**src/rtl/rr_handshake_arbiter.sv**
```systemverilog
// rr_handshake_arbiter: round-robin arbiter forwarding one requester's data per grant to a single sink
module rr_handshake_arbiter #(
  parameter int N_REQ   = 4,
  parameter int DW      = 8,
  parameter int TIMEOUT = 15
) (
  input  logic                       clk,
  input  logic                       rst_n,
  input  logic [N_REQ-1:0]           req,
  input  logic [N_REQ*DW-1:0]        data_in,
  output logic [N_REQ-1:0]           ack,
  output logic [DW-1:0]              data_out,
  output logic                       data_valid,
  input  logic                       sink_ready,
  output logic [$clog2(N_REQ)-1:0]   grant_id,
  output logic                       no_error
);
  localparam int IW = $clog2(N_REQ);
  typedef enum logic [1:0] {IDLE, GRANT, ACK} state_t;
  state_t          state_q, state_d;
  logic [IW-1:0]   ptr_q, ptr_d, grant_q, grant_d, off, win;
  logic [DW-1:0]   data_q, data_d;
  logic [7:0]      cnt_q, cnt_d;
  logic            noerr_q, noerr_d;
  logic [N_REQ-1:0] rot;
  logic [IW:0]     sum;
  logic            timeout;
  logic [DW-1:0]   din [N_REQ];
  for (genvar g = 0; g < N_REQ; g++) begin : g_unpack
    assign din[g] = data_in[g*DW +: DW];
  end
  // Rotate requests so bit 0 corresponds to the requester at ptr, then take the lowest set bit
  always_comb begin
    rot = N_REQ'({req, req} >> ptr_q);
    off = '0;
    for (int k = N_REQ-1; k >= 0; k--) if (rot[k]) off = IW'(k);
  end
  assign sum     = {1'b0, ptr_q} + {1'b0, off};
  assign win     = (sum >= (IW+1)'(N_REQ)) ? IW'(sum - (IW+1)'(N_REQ)) : IW'(sum);
  assign timeout = (cnt_q == 8'(TIMEOUT-1)) && !sink_ready;
  // State register
  always_ff @(posedge clk or negedge rst_n)
    if (!rst_n) state_q <= IDLE;
    else        state_q <= state_d;
  // Next-state: a stalled GRANT gives up after TIMEOUT cycles, a ready sink always wins
  always_comb begin
    state_d = (state_q == IDLE)  ? (|req ? GRANT : IDLE) :
              (state_q == GRANT) ? (sink_ready ? ACK : (timeout ? IDLE : GRANT)) :
                                   IDLE;
  end
  // Outputs decoded from state only
  always_comb begin
    data_valid = (state_q == GRANT);
    ack        = (state_q == ACK) ? ({{(N_REQ-1){1'b0}}, 1'b1} << grant_q) : '0;
  end
  // Datapath next-state: capture winner on selection, count stalls while granted
  always_comb begin
    ptr_d   = ptr_q;
    grant_d = grant_q;
    data_d  = data_q;
    cnt_d   = cnt_q;
    noerr_d = noerr_q;
    if (state_q == IDLE && |req) begin
      ptr_d   = (win == IW'(N_REQ-1)) ? '0 : win + 1'b1;
      grant_d = win;
      data_d  = din[win];
      cnt_d   = '0;
    end
    if (state_q == GRANT && !sink_ready) begin
      cnt_d   = cnt_q + 8'd1;
      noerr_d = noerr_q & ~timeout;
    end
  end
  // Datapath registers
  always_ff @(posedge clk or negedge rst_n)
    if (!rst_n) begin
      ptr_q   <= '0;
      grant_q <= '0;
      data_q  <= '0;
      cnt_q   <= '0;
      noerr_q <= 1'b1;
    end else begin
      ptr_q   <= ptr_d;
      grant_q <= grant_d;
      data_q  <= data_d;
      cnt_q   <= cnt_d;
      noerr_q <= noerr_d;
    end
  assign data_out = data_q;
  assign grant_id = grant_q;
  assign no_error = noerr_q;
endmodule

```
**config.mk**
```make
export PLATFORM = ihp-sg13g2
export DESIGN_NAME = rr_handshake_arbiter
export DESIGN_NICKNAME = d
export VERILOG_FILES = /design/src/rtl/rr_handshake_arbiter.sv
export SDC_FILE = /design/constraint.sdc
export NUM_CORES = 1
export LEC_CHECK = 0
export BUFFER_PORTS_ARGS = -buffer_cell sg13g2_buf_2
export CAP_MARGIN = 20
export CORE_MARGIN = 24
export CORE_UTILIZATION = 50
export CTS_CLUSTER_DIAMETER = 30
export DETAILED_ROUTE_END_ITERATION = 10
export PLACE_DENSITY = 0.78
export SLEW_MARGIN = 25
export SYNTH_ARGS = -nofsm -noshare
export SYNTH_HDL_FRONTEND = slang
export SYNTH_SLANG_ARGS = --single-unit
```
**constraint.sdc**
```tcl
create_clock -name clk -period 2.9 [get_ports clk]
set_input_delay 0.58 -clock clk [delete_from_list [all_inputs] [get_ports clk]]
set_output_delay 0.58 -clock clk [all_outputs]
set_load 0.005 [all_outputs]
```
* Word level (Yosys, flattened, before mapping)
Cells that the tools add are included. W data, S select, Z words.
Word-level totals: ROM bits 0, bits in latches 0, word-level logic and storage cells 45, memories kept 0, input port bits 39, bits in writable memories 0, register bits 23
Operators by class: magnitude comparators 2, mux-type cells 17, divide/modulo/power cells 0, reductions and logical operators 7, bitwise logic cells 3, add/subtract/negate cells 4, $mul 0, eq/ne operators 4, shift-type cells 2
Operators by type and width (number):
- $mux W8 | 4
- $mux W2 | 9
- $bmux W8 S2 | 1
- $add A8 B1 Y8 const B | 1
- $eq A8 B4 Y1 const B | 1
- $shr A8 B2 Y4 | 1
- $ge A3 B3 Y1 const B | 2
- $eq A2 B2 Y1 const B | 2
- $mux W4 | 1
- $reduce_or A4 Y1 | 1
- $shl A1 B2 Y4 const A | 1
- $add A2 B2 Y3 | 1
- $logic_and A1 B1 Y1 | 3
- $not A2 Y3 | 1
- $add A2 B1 Y2 const B | 1
- $eq A2 B1 Y1 const B | 1
- $logic_not A2 Y1 | 1
- $mux W1 | 2
- $reduce_bool A2 Y1 | 1
- $sub A2 B1 Y2 const B | 1
- $and A1 B1 Y1 | 1
- $logic_not A1 Y1 | 1
- $not A1 Y1 | 1

* Logic depth before layout (Yosys ltp)
Gate-level depths: netlist of the first run.
depth in word-level cells 12, gate-level depth with buffers 9, depth with buffers taken out 6

* Worst setup path after synthesis of the first run
Ideal clock, no wire load.
path type input -> register, from in req[0], to reg data_q[5], in the netlist data_out[5], arrival time 1410 ps, path slack 1372 ps, data required time 2781 ps, stages 9, path buffers 4, cell sequence buf_8 nand3b_1 and4_1 buf_4 or2_1 buf_4 buf_8 a221oi_1 mux2_1
On the way: word-level cells in the longest chain between the ends 12, elaborated cells on any way between the ends 15, classes of those cells add/sub (2); order compare (1); shift (1); mux (8); bitwise (1); reduce/logical (2)
RTL lines:
- from (decl) | line 9 | input logic [N_REQ-1:0] req,
- $shr A8 B2 Y4 | line 34 | rot = N_REQ'({req, req} >> ptr_q);
- $mux W2 (4 in a row) | line 36 | for (int k = N_REQ-1; k >= 0; k--) if (rot[k]) off = IW'(k);
- $add A2 B2 Y3 | line 38 | assign sum = {1'b0, ptr_q} + {1'b0, off};
- $ge A3 B3 Y1 or $sub A2 B1 Y2 (tied branches) | line 39 | assign win = (sum >= (IW+1)'(N_REQ)) ? IW'(sum - (IW+1)'(N_REQ)) : IW'(sum);
- $mux W2 | line 39
- $not A2 Y3 (implied by the code) | line 66 | data_d = din[win];
- $bmux W8 S2 | line 66
- $mux W8 (implied by the code) (2 in a row) | line 66
- to (signal assigned) | line 85 | data_q <= data_d;
- to (decl) | line 22 | logic [DW-1:0] data_q, data_d;
Several ways; a longest one is shown, not always the timed one. The select of a mux whose other input is x is not followed. A chain may end at the register's enable or synchronous reset.

* Final worst setup path of the first run
from in req[2], to reg data_q[7], in the netlist data_out[7]
Same word-level chain as after synthesis.

==> results of run 1 <==
metrics by stage:
stage,hold WS (ns),utilization,setup WS (ns),instances
finish,0.285,0.619,1.15,257
global route,0.308,0.619,1.04,257
CTS,0.287,0.619,1.17,257
detailed placement,0.275,0.605,0.977,251
global placement,0.274,0.605,1.01,251
floorplan,0.265,-,1.37,193
worst max-delay path: cells and delay by family:
kind                   cells  cell delay (ns)
and+or+nand+nor            3             0.38
muxes                      1             0.12
buffers and inverters      4             0.57
AOI/OAI and AO/OA          1             0.16
cells in the mapped netlist (3+ instances only):
| master | n |
|---|---|
| o21ai_1 | 12 |
| nor3_1 | 4 |
| nand3_1 | 5 |
| nand2_1 | 11 |
| a221oi_1 | 8 |
| a22oi_1 | 8 |
| a21oi_1 | 7 |
| inv_1 | 35 |
| mux2_1 | 12 |
| nand2b_1 | 6 |
| buf_1 | 3 |
| or2_1 | 3 |
| nand3b_1 | 3 |
| and2_1 | 4 |
| nor2_1 | 19 |
| nor4_1 | 10 |
| buf_8 | 3 |
| dfrbpq_1 | 23 |
cells in the final DEF (no fill, tap or decap), types with 2 or more instances in the layout:
| master | Yosys | routed |
|---|---|---|
| and4_1 | 2 | 2 |
| nand3_1 | 5 | 5 |
| buf_1 | 3 | 14 |
| or2_1 | 3 | 3 |
| a22oi_1 | 8 | 8 |
| o21ai_1 | 12 | 12 |
| nor2b_1 | 2 | 2 |
| dfrbpq_1 | 23 | 23 |
| nor4_1 | 10 | 10 |
| nor2_1 | 19 | 19 |
| nand2b_1 | 6 | 6 |
| buf_4 | 2 | 5 |
| a21o_1 | 2 | 2 |
| buf_2 | 2 | 54 |
| a221oi_1 | 8 | 8 |
| nor3_1 | 4 | 4 |
| mux2_1 | 12 | 12 |
| nand3b_1 | 3 | 3 |
| and2_1 | 4 | 4 |
| nand2_1 | 11 | 11 |
| inv_1 | 35 | 36 |
| nand4_1 | 2 | 2 |
| a21oi_1 | 7 | 7 |
layout make-up:
cell class | count | area, um2 | share of cell area
multi-input combinational | 125 | 1320 | 0.400
sequential | 23 | 1130 | 0.340
inverter | 35 | 191 | 0.0576
clock buffer | 5 | 72.6 | 0.0219
clock inverter | 1 | 5.44 | 0.00164
timing repair buffer | 68 | 591 | 0.179
routing by layer:
layer	wire length, um	track usage
Metal5	0	0
Metal4	141	0
Metal2	3380	0.143
Metal3	2380	0.0772
path summary, 6_finish.rpt:
| kind | start | endpoint | slack [ns] | cells after the start |
|---|---|---|---|---|
| setup reg to reg | state_q[1] | data_out[7] | 1.47 | 8 |
| hold reg to reg | no_error | no_error | 0.28 | 1 |
| setup / recovery | req[2] | data_out[7] | 1.15 | 9 |
| min in group asynchronous | rst_n | cnt_q[1] | 0.78 | 2 |
| max in group asynchronous | rst_n | data_out[0] | 2.06 | 2 |
| hold / removal | no_error | no_error | 0.28 | 1 |
flip-flops by register name (all words and copies together), names as in the netlist:
register and flops:
state_q 2, grant_id 2, cnt_q 8, ptr_q 2, no_error 1, data_out 8
kinds of logic after synthesis:
kind of cell,Yosys count,share of synthesized area
xor gates and xnor gates,2,0.0104
DFF,23,0.405
buffers and inverters,45,0.119
muxes,12,0.0783
and+or+nand+nor,73,0.238
AOI/OAI and AO/OA,38,0.149
power by group through the flow:
| stage | registers [mW] | logic (mW) | clock network (mW) |
|---|---|---|---|
| CTS | 0.637 | 0.511 | 0.128 |
| floorplan | 0.630 | 0.380 | 0 |
| global placement | 0.639 | 0.502 | 0 |
| global route | 0.649 | 0.570 | 0.140 |
| detailed placement | 0.641 | 0.511 | 0 |
| finish | 0.637 | 0.508 | 0.125 |
==> summary.md, run 1 <==
| Metric | Value |
|---|---|
| Status | finished, final reports clean |
| WS Path Type | input port to flop |
| Synth area leader | dfrbpq_1 |
| Power Density | approximately 380 nW/um2 |
| Antenna-violating nets left | 0 |
| DRT iter0 DRCs | 75 |
| Slowest cell on the critical path | or4_1 |
| Post-synthesis cell area | around 2800 um2 |
| Port buffer count | 54 |
| Vias per inst | between 5 and 6 |
| Minimum clock period | about 1.7 ns |
| Final Instance Area | 3310 um2 |
| Fillers | roughly 300 |
| Total power | roughly 1.3 mW |
| Worst-path clk slew | approximately 0.040 ns |
| Drt total wl | between 5000 and 6000 um |
| PostCTS Resize Cnt | 0 |
| Core area | 5340 um2 |
| CTS tree | built |
| Fin Setup TNS | 0 ns |
| Net Sw Frac | 0.295 |
| NetSw | around 380 uW |
| Clk sink count | 23 |
| # Taps | 0 |
| Die Height | 123 um |
| Achievable Freq | about 0.57 GHz |
| Top Ports | between 50 and 60 |
| Initial antenna violation count | 0 |
| Initial Util | 0.520 |
| Root Buffer | buf_4 |
| CTS Hold Bufs | 0 |
| Internal | between 800 and 900 uW |
| Mapped Cells | roughly 190 |
| Clk buf depth | 2 |
| Dominant cells by area after synthesis | dfrbpq_1 (41%), mux2_1 (7.8%), inv_1 (6.9%) |
| FP Rows | 19 |
| Worst hold path type | flop to flop |
| Arrival @ worst endpoint | ~1.8 ns |
| Worst setup SP type | input port |
| Critical path, cell by cell | buf_2 -> or4_1 -> nand2_1 -> buf_1 -> buf_1 -> buf_1 -> nor2_1 -> a221oi_1 -> mux2_1 |
| Crit path required time | roughly 3.0 ns |
| CP Capture Type | flop |
| Die ar. | approximately 15,000 um2 |
| RSZ-0062 raised after global routing | false |
| Final Hold Fails | 0 |
| Yosys top cell area share | 0.405 |
| Setup violations, final | 0 |
| Area post-placement | ~3200 um2 |
| Final nets | 297 |
| First-pass GRT wire length | a little over 9000 um |
| TritonCTS buffer count | 5 |
| Slew HR | 0.858 |
| Ys flop type | dfrbpq_1 |
| Critical path fanouts, max | 8 |
| Sequential power share | 0.502 |
| CP peak stage delay | 0.22 ns |
| GRT Util Overall | 0.0532 |
| Largest net degree at the start of global routing | 9 |
| Hpwl dp | approximately 5000 um |
| Clk pwr share | 0.098 |
| Pins over their fanout limit | 0 |
| GRT overflow | 0 |
| Synth cell types | 29 |
| Area Growth Syn to Fin | 19.1% |
| Share of cells above drive strength 1 | 0.233 |
| Die Wd | between 100 and 150 um |
| H-tree depth | 2 |
| Mapped Nets | roughly 230 |
| Drt first pass iters | 4 |
| Clock Skew | 0.00102 ns |
| Period utilisation layout | 0.602 |
| Gpl congestion | 0.498 |
| Slew @ Worst Pin | around 0.36 ns |
| Comb power frac | 0.400 |
| YS warnings | 1 |
| Synth Register Bits | 23 |
| MaxCap Viol Count | 0 |
| Slew Limit Fails | 0 |
| Via count | 1,468 |
| Worst-Skew Late Latency | roughly 0.18 ns |
| Worst path most repeated cell | buf_1 |
| Worst vdd ir | slightly above 3 mV |
| Drt wl/cell | ~23 um |
| # diodes | 0 |
| Residual DRC | 0 |
| Mean Syn Cell Area | 14.4 um2 |
| Pleak | between 100 and 150 nW |
| Post-CTS Setup Bufs | 0 |
| Sequential fraction of the synthesis area | 0.405 |
| Vias in the first global route | ~1.5k |
(Power assumes the default switching activity.)
==> inputs of run 2 (changes only) <==
- ABC_AREA: unset -> 1
- CORE_UTILIZATION: 50 -> 47
- PLACE_DENSITY: 0.78 -> 0.77
- clock period: 2.9 -> 1.56 ns (I/O delays scaled with it)
==> summary.md, run 2 <==
| Metric | Value |
|---|---|
| Minimum clock period | about 1.4 ns |
| Most frequent cells in the layout | buf_2 (55), nand2_1 (34), inv_1 (32) |
| Mean Syn Cell Area | 13.0 um2 (-9.4%) |
| Worst-path clk slew | 0.04 ns (about the same) |
| Cell with the most instances after synthesis | nand2_1 |
| R2R Setup Slk | 0.17 ns (-1.30 ns) |
| Crit path required time | 1.64 ns (-1.33 ns) |
| Synth area leader | dfrbpq_1 |
| CTS tree | built |
| Synth Register Bits | 23 (unchanged) |
| Final Instance Area | 3460 um2 (+4.6%) |
| Leading cell type in the layout, fill and taps excluded | buf_2 |
| Gpl congestion | 0.568 (+14%) |
| Vias per inst | 5.29 (-7.3%) |
| CP Depth | 15 (+6) |
| Drt wl/cell | 21.4 um (-6.8%) |
| Dominant cells by area after synthesis | dfrbpq_1 (40%), nand2_1 (8.8%), nor2_1 (7.0%) |
| Period utilisation layout | 0.889 |
| Initial antenna violation count | 0 (unchanged) |
| Area post-placement | 3340 um2 (+3.4%) |
| Slew @ Worst Pin | 0.221 ns (-0.135 ns) |
| Critical path, cell by cell | inv_4 -> nand2_2 -> nand3_1 -> nand2_2 -> inv_1 -> nand2_1 -> nand2_1 -> nand3_1 -> inv_1 -> nand2_2 -> nand2_2 -> buf_4 -> a21oi_1 -> o21ai_1 -> nand2_2 |
| Post-synthesis cell area | 2810 um2 (+0.91%) |
| Critical path fanouts, max | 8 (unchanged) |
| Worst hold path type | flop to flop |
| Bufs and invs on worst path | 4 (unchanged) |
| Ys flop type | dfrbpq_1 |
| Synth cell types | 26 (-10%) |
| Port buffer count | 54 (unchanged) |
| YS warnings | 1 (unchanged) |
| Worst-Skew Late Latency | 0.19 ns (about the same) |
| Slew Limit Fails | 0 (unchanged) |
| Achievable Freq | between 0.7 and 0.8 GHz |
| Fin Setup TNS | 0 ns (unchanged) |
| Largest net degree at the start of global routing | 9 (unchanged) |
| H-tree depth | 2 (unchanged) |
| First-pass GRT wire length | 9690 um (+4.8%) |
| Pleak | 145 nW (+1.2%) |
| Worst r2r src | ptr_q[0] |
| # Taps | 0 (unchanged) |
| Pre-CTS WS | 0.0219 ns (-0.955 ns) |
| Slew HR | 0.912 (+0.0537) |
| Worst setup SP type | flop |
| Drt total wl | 6100 um (+3.4%) |
| Hpwl dp | 5110 um (+1.6%) |
| Yosys top cell area share | 0.402 (-0.00370) |
| Power Density | 857 nW/um2 (+120%) |
| GRT Util Overall | 0.0550 (+0.00179) |
| Cell total after placement | 277 (+10%) |
| Clk buf depth | 2 (unchanged) |
| Critical path's top delay family | simple AND/OR/NAND/NOR gates |
| GRT overflow | 0 (unchanged) |
| RSZ-0062 raised after global routing | false |
| FF-to-FF path depth | 15 (+7) |
| Arrival @ worst endpoint | 1.46 ns (-0.35 ns) |
| WS Path Type | flop to flop |
| Setup violations, final | 0 (unchanged) |
| Mapped Cells | 215 (+11%) |
| Drt first pass iters | 4 (unchanged) |
| Residual DRC | 0 (unchanged) |
| CP peak stage delay | 0.22 ns (about the same) |
| Top cells by count, synth | nand2_1 (34), inv_1 (31), nor2_1 (27) |
| Die ar. | 15,700 um2 (+4.4%) |
| Sequential fraction of the synthesis area | 0.402 (-0.00370) |
| Root Buffer | buf_4 |
| Status | finished, final reports clean |
| Critical Path End | data_out[6] |
| Setup ws final | 0.173 ns (-0.981 ns) |
| Top Ports | 55 (unchanged) |
| Final nets | 325 (+9.4%) |
| DRT iter0 DRCs | 61 (-19%) |
| Initial Util | 0.509 (-0.0117) |
| Core area | 5520 um2 (+3.2%) |
| Die Height | 125 um (+2.2%) |
| Final Hold Fails | 0 (unchanged) |
| Clk sink count | 23 (unchanged) |
| Share of cells above drive strength 1 | 0.351 (+0.117) |
| Setup crit start | ptr_q[0] |
| Pins over their fanout limit | 0 (unchanged) |
| Die Wd | 125 um (+2.2%) |
| Worst R2R End | data_out[6] |
| CP Capture Type | flop |
| Antenna-violating nets left | 0 (unchanged) |
| Clock Skew | 0.00609 ns (+0.00507 ns) |
| Worst path most repeated cell | nand2_2 |
| Area Growth Syn to Fin | 23.4% |
| Mapped Nets | 254 (+9.5%) |
| Via count | 1,509 (+2.8%) |
| TritonCTS buffer count | 5 (unchanged) |
| FP Rows | 19 (unchanged) |
| Vias in the first global route | 1,561 (+6.1%) |
| # diodes | 0 (unchanged) |
| Fin cells | 285 (+11%) |
| Slowest cell on the critical path | dfrbpq_2 |
| Worst vdd ir | 10.4 mV (+240%) |
| MaxCap Viol Count | 0 (unchanged) |
run 2: timing repair:
| item | CTS | global route |
|---|---|---|
| endpoints found under the setup margin | 0 | 7 |
| setup buffers | 0 | 2 |
| resized for setup | 0 | 4 |
| hold buffers | 0 | 0 |
run 2: worst min path at each step:
stage	startpoint	end	slack, ns	cells after the start
finish	no_error	no_error	0.29	1
global placement	state_q[1]	state_q[1]	0.28	1
detailed placement	no_error	no_error	0.28	1
floorplan	state_q[1]	state_q[1]	0.26	1
CTS	sink_ready	state_q[1]	0.29	3
global route	sink_ready	state_q[1]	0.29	3
run 2: kinds of logic (layout without fill, tap and decap cells):
logic type      count (synthesis)  in the layout  synth area share
xor+xnor                        1              1           0.00517
simple gates                  120            120             0.386
buf+inv                        37            107            0.0886
compound gates                 34             34             0.118
flops                          23             23             0.402
run 2: metal layers:
| metal | part of all wire | vias up | wire [um] | track usage |
|---|---|---|---|---|
| Metal5 | 0 | - | 0 | 0 |
| Metal4 | 0.011 | 0 | 69 | 0 |
| Metal3 | 0.50 | 16 | 3060 | 0.0960 |
| Metal2 | 0.49 | 645 | 2970 | 0.127 |
| Metal1 | - | 848 | - | - |
run 2: power by group:
| group | switching [mW] | total [mW] | internal (mW) |
|---|---|---|---|
| clock network | 0.123 | 0.243 | 0.120 |
| registers | 0.107 | 1.21 | 1.11 |
| logic | 0.858 | 1.51 | 0.653 |
| total | 1.09 | 2.97 | 1.88 |
run 2: layout make-up:
cell class	instances	area, um2
Fill cell	307	2050
Multi-Input combinational cell	155	1430
Sequential cell	23	1130
Timing Repair Buffer	67	626
Inverter	34	194
Clock buffer	5	72.6
Clock inverter	1	5.44
run 2: per-stage QoR:
step                      hold slack, ns  power (mW)   util
final                              0.289        2.97  0.628
after global routing               0.287        3.23  0.628
after CTS                          0.286        2.92  0.620
after detailed placement           0.280        2.68  0.606
after global placement             0.276        2.65  0.606
after floorplan                    0.262        2.29      -
==> inputs of run 3 (changes only) <==
- REMOVE_ABC_BUFFERS: unset -> 1
==> summary.md, run 3 (synthesized netlist as in run 2, its figures left out) <==
| Metric | Value |
|---|---|
| Clock Skew | 0.00210 ns (-0.00399 ns) |
| First-pass GRT wire length | 9360 um (-3.4%) |
| Pins over their fanout limit | 0 (unchanged) |
| Grt Metal3 use | 0.0915 (-0.00454) |
| Share of cells above drive strength 1 | 0.343 (-0.00822) |
| CP Capture Type | flop |
| Clk pwr share | 0.083 (about the same) |
| Clk sink count | 23 (unchanged) |
| GRT Util Overall | 0.0523 (-0.00271) |
| Worst vdd ir | 11.3 mV (+8.8%) |
| DRT iter0 DRCs | 43 (-30%) |
| Crit path required time | 1.63 ns (about the same) |
| Worst hold path type | input port to flop |
| Pleak | 147 nW (+1.1%) |
| Metal2 Use GR | 0.121 (-0.00651) |
| Port buffer count | 54 (unchanged) |
| RSZ-0062 raised after global routing | false |
| Achievable Freq | 0.700 GHz (-3.0%) |
| PostCTS Resize Cnt | 0 (unchanged) |
| Fillers | 309 (+0.65%) |
| Arrival @ worst endpoint | 1.50 ns (+0.04 ns) |
| Net Sw Frac | 0.377 (+0.0102) |
| Die ar. | 15,700 um2 (unchanged) |
| Layout Utilization | 0.622 (-0.00559) |
| Drt first pass iters | 4 (unchanged) |
| Fin cells | 286 (+0.35%) |
| GRT Metal4 Usage | 0 (unchanged) |
| Power Density | 846 nW/um2 (-1.3%) |
| Most frequent cells in the layout | buf_2 (56), nand2_1 (33), inv_1 (32) |
| Worst-path clk slew | 0.04 ns (about the same) |
| Critical path fanouts, max | 8 (unchanged) |
| Minimum clock period | 1.43 ns (+0.0422 ns) |
| Die Wd | 125 um (unchanged) |
| Internal | 1.81 mW (-3.8%) |
| Slew HR | 0.911 (about the same) |
| Period utilisation layout | 0.916 (+0.0271) |
| MaxCap Viol Count | 0 (unchanged) |
| Top Ports | 55 (unchanged) |
| Initial antenna violation count | 0 (unchanged) |
| Core area | 5520 um2 (unchanged) |
| Slew @ Worst Pin | 0.223 ns (+0.00121 ns) |
| Initial Util | 0.509 (unchanged) |
| CTS tree | built |
| H-tree depth | 2 (unchanged) |
| Comb power frac | 0.498 (-0.011) |
| # Taps | 0 (unchanged) |
| WS Path Type | flop to flop |
| Gpl congestion | 0.556 (-2.0%) |
| Drt wl/cell | 21.4 um (-0.25%) |
| # diodes | 0 (unchanged) |
| TritonCTS buffer count | 5 (unchanged) |
| CTS Hold Bufs | 0 (unchanged) |
| Root Buffer | buf_4 |
| Final nets | 326 (+0.31%) |
| Setup ws final | 0.131 ns (-0.0422 ns) |
| Final Hold Fails | 0 (unchanged) |
| Status | finished, final reports clean |
| Hpwl dp | 5130 um (+0.45%) |
| Largest net degree at the start of global routing | 9 (unchanged) |
| Total power | 2.90 mW (-2.2%) |
| Residual DRC | 0 (unchanged) |
| Via count | 1,530 (+1.4%) |
| Area Growth Syn to Fin | 22.3% |
| GRT overflow | 0 (unchanged) |
| Drt total wl | 6110 um (about the same) |
| Post-CTS Setup Bufs | 0 (unchanged) |
| Antenna-violating nets left | 0 (unchanged) |
| Leading cell type in the layout, fill and taps excluded | buf_2 |
| Clk buf depth | 2 (unchanged) |
| Setup violations, final | 0 (unchanged) |
| Layer with the highest usage | Metal2 |
| Fin Setup TNS | 0 ns (unchanged) |
| Vias in the first global route | 1,554 (-0.45%) |
| Worst setup SP type | flop |
| Worst-Skew Late Latency | 0.19 ns (about the same) |
| Cell total after placement | 280 (+1.1%) |
| NetSw | 1.09 mW (+0.51%) |
| Slew Limit Fails | 0 (unchanged) |
| Sequential power share | 0.419 (+0.010) |
| Pre-CTS WS | -0.0242 ns (-0.0461 ns) |
| Die Height | 125 um (unchanged) |
| Vias per inst | 5.35 (+1.0%) |
| FP Rows | 19 (unchanged) |
## run 3: path summary, 6_finish.rpt
kind	startpoint	to	slack, ns	depth (start not counted)
min reg2reg	no_error	no_error	0.29	1
max in group asynchronous	rst_n	no_error	0.92	2
max	ptr_q[0]	data_out[4]	0.13	15
min	sink_ready	state_q[1]	0.29	3
max reg2reg	ptr_q[0]	data_out[4]	0.13	15
min in group asynchronous	rst_n	data_out[4]	0.35	1
## run 3: cell type report
| type | instances | area, um2 | share of cell area |
|---|---|---|---|
| multi-input combinational | 155 | 1430 | 0.418 |
| clock buffer | 5 | 72.6 | 0.0212 |
| timing repair buffer | 68 | 595 | 0.173 |
| clock inverter | 1 | 5.44 | 0.00159 |
| inverter | 34 | 194 | 0.0566 |
| sequential | 23 | 1130 | 0.329 |
## run 3: metal layers
metal	vias up	routed length, um
Metal5	-	0
Metal3	11	2950
Metal1	851	-
Metal4	0	93
Metal2	668	3060
## run 3: stage by stage
stage	hold WS (ns)	area, um2
6_report	0.287	3430
5_1_grt	0.286	3430
4_1_cts	0.284	3420
3_5_place_dp	0.276	3340
3_3_place_gp	0.274	3340
2_1_floorplan	0.262	2750
## run 3: power by group through the flow
| stage | clock network, mW | logic [mW] | registers [mW] |
|---|---|---|---|
| floorplan | 0 | 0.959 | 1.20 |
| global placement | 0 | 1.40 | 1.22 |
| detailed placement | 0 | 1.44 | 1.22 |
| CTS | 0.245 | 1.45 | 1.21 |
| global route | 0.267 | 1.64 | 1.23 |
| finish | 0.240 | 1.45 | 1.22 |
## run 3: critical path, stage by stage (launching register included)
cell	delay, ns
dfrbpq_2	0.22
inv_4	0.06
nand2_2	0.05
nand3_1	0.05
nand2_2	0.06
inv_1	0.03
nand2_1	0.04
nand2_1	0.04
nand3_1	0.14
nand3_1	0.10
nand2_2	0.14
buf_2	0.16
nor2_2	0.06
nor3_2	0.04
nor2b_2	0.06
nand2_2	0.04
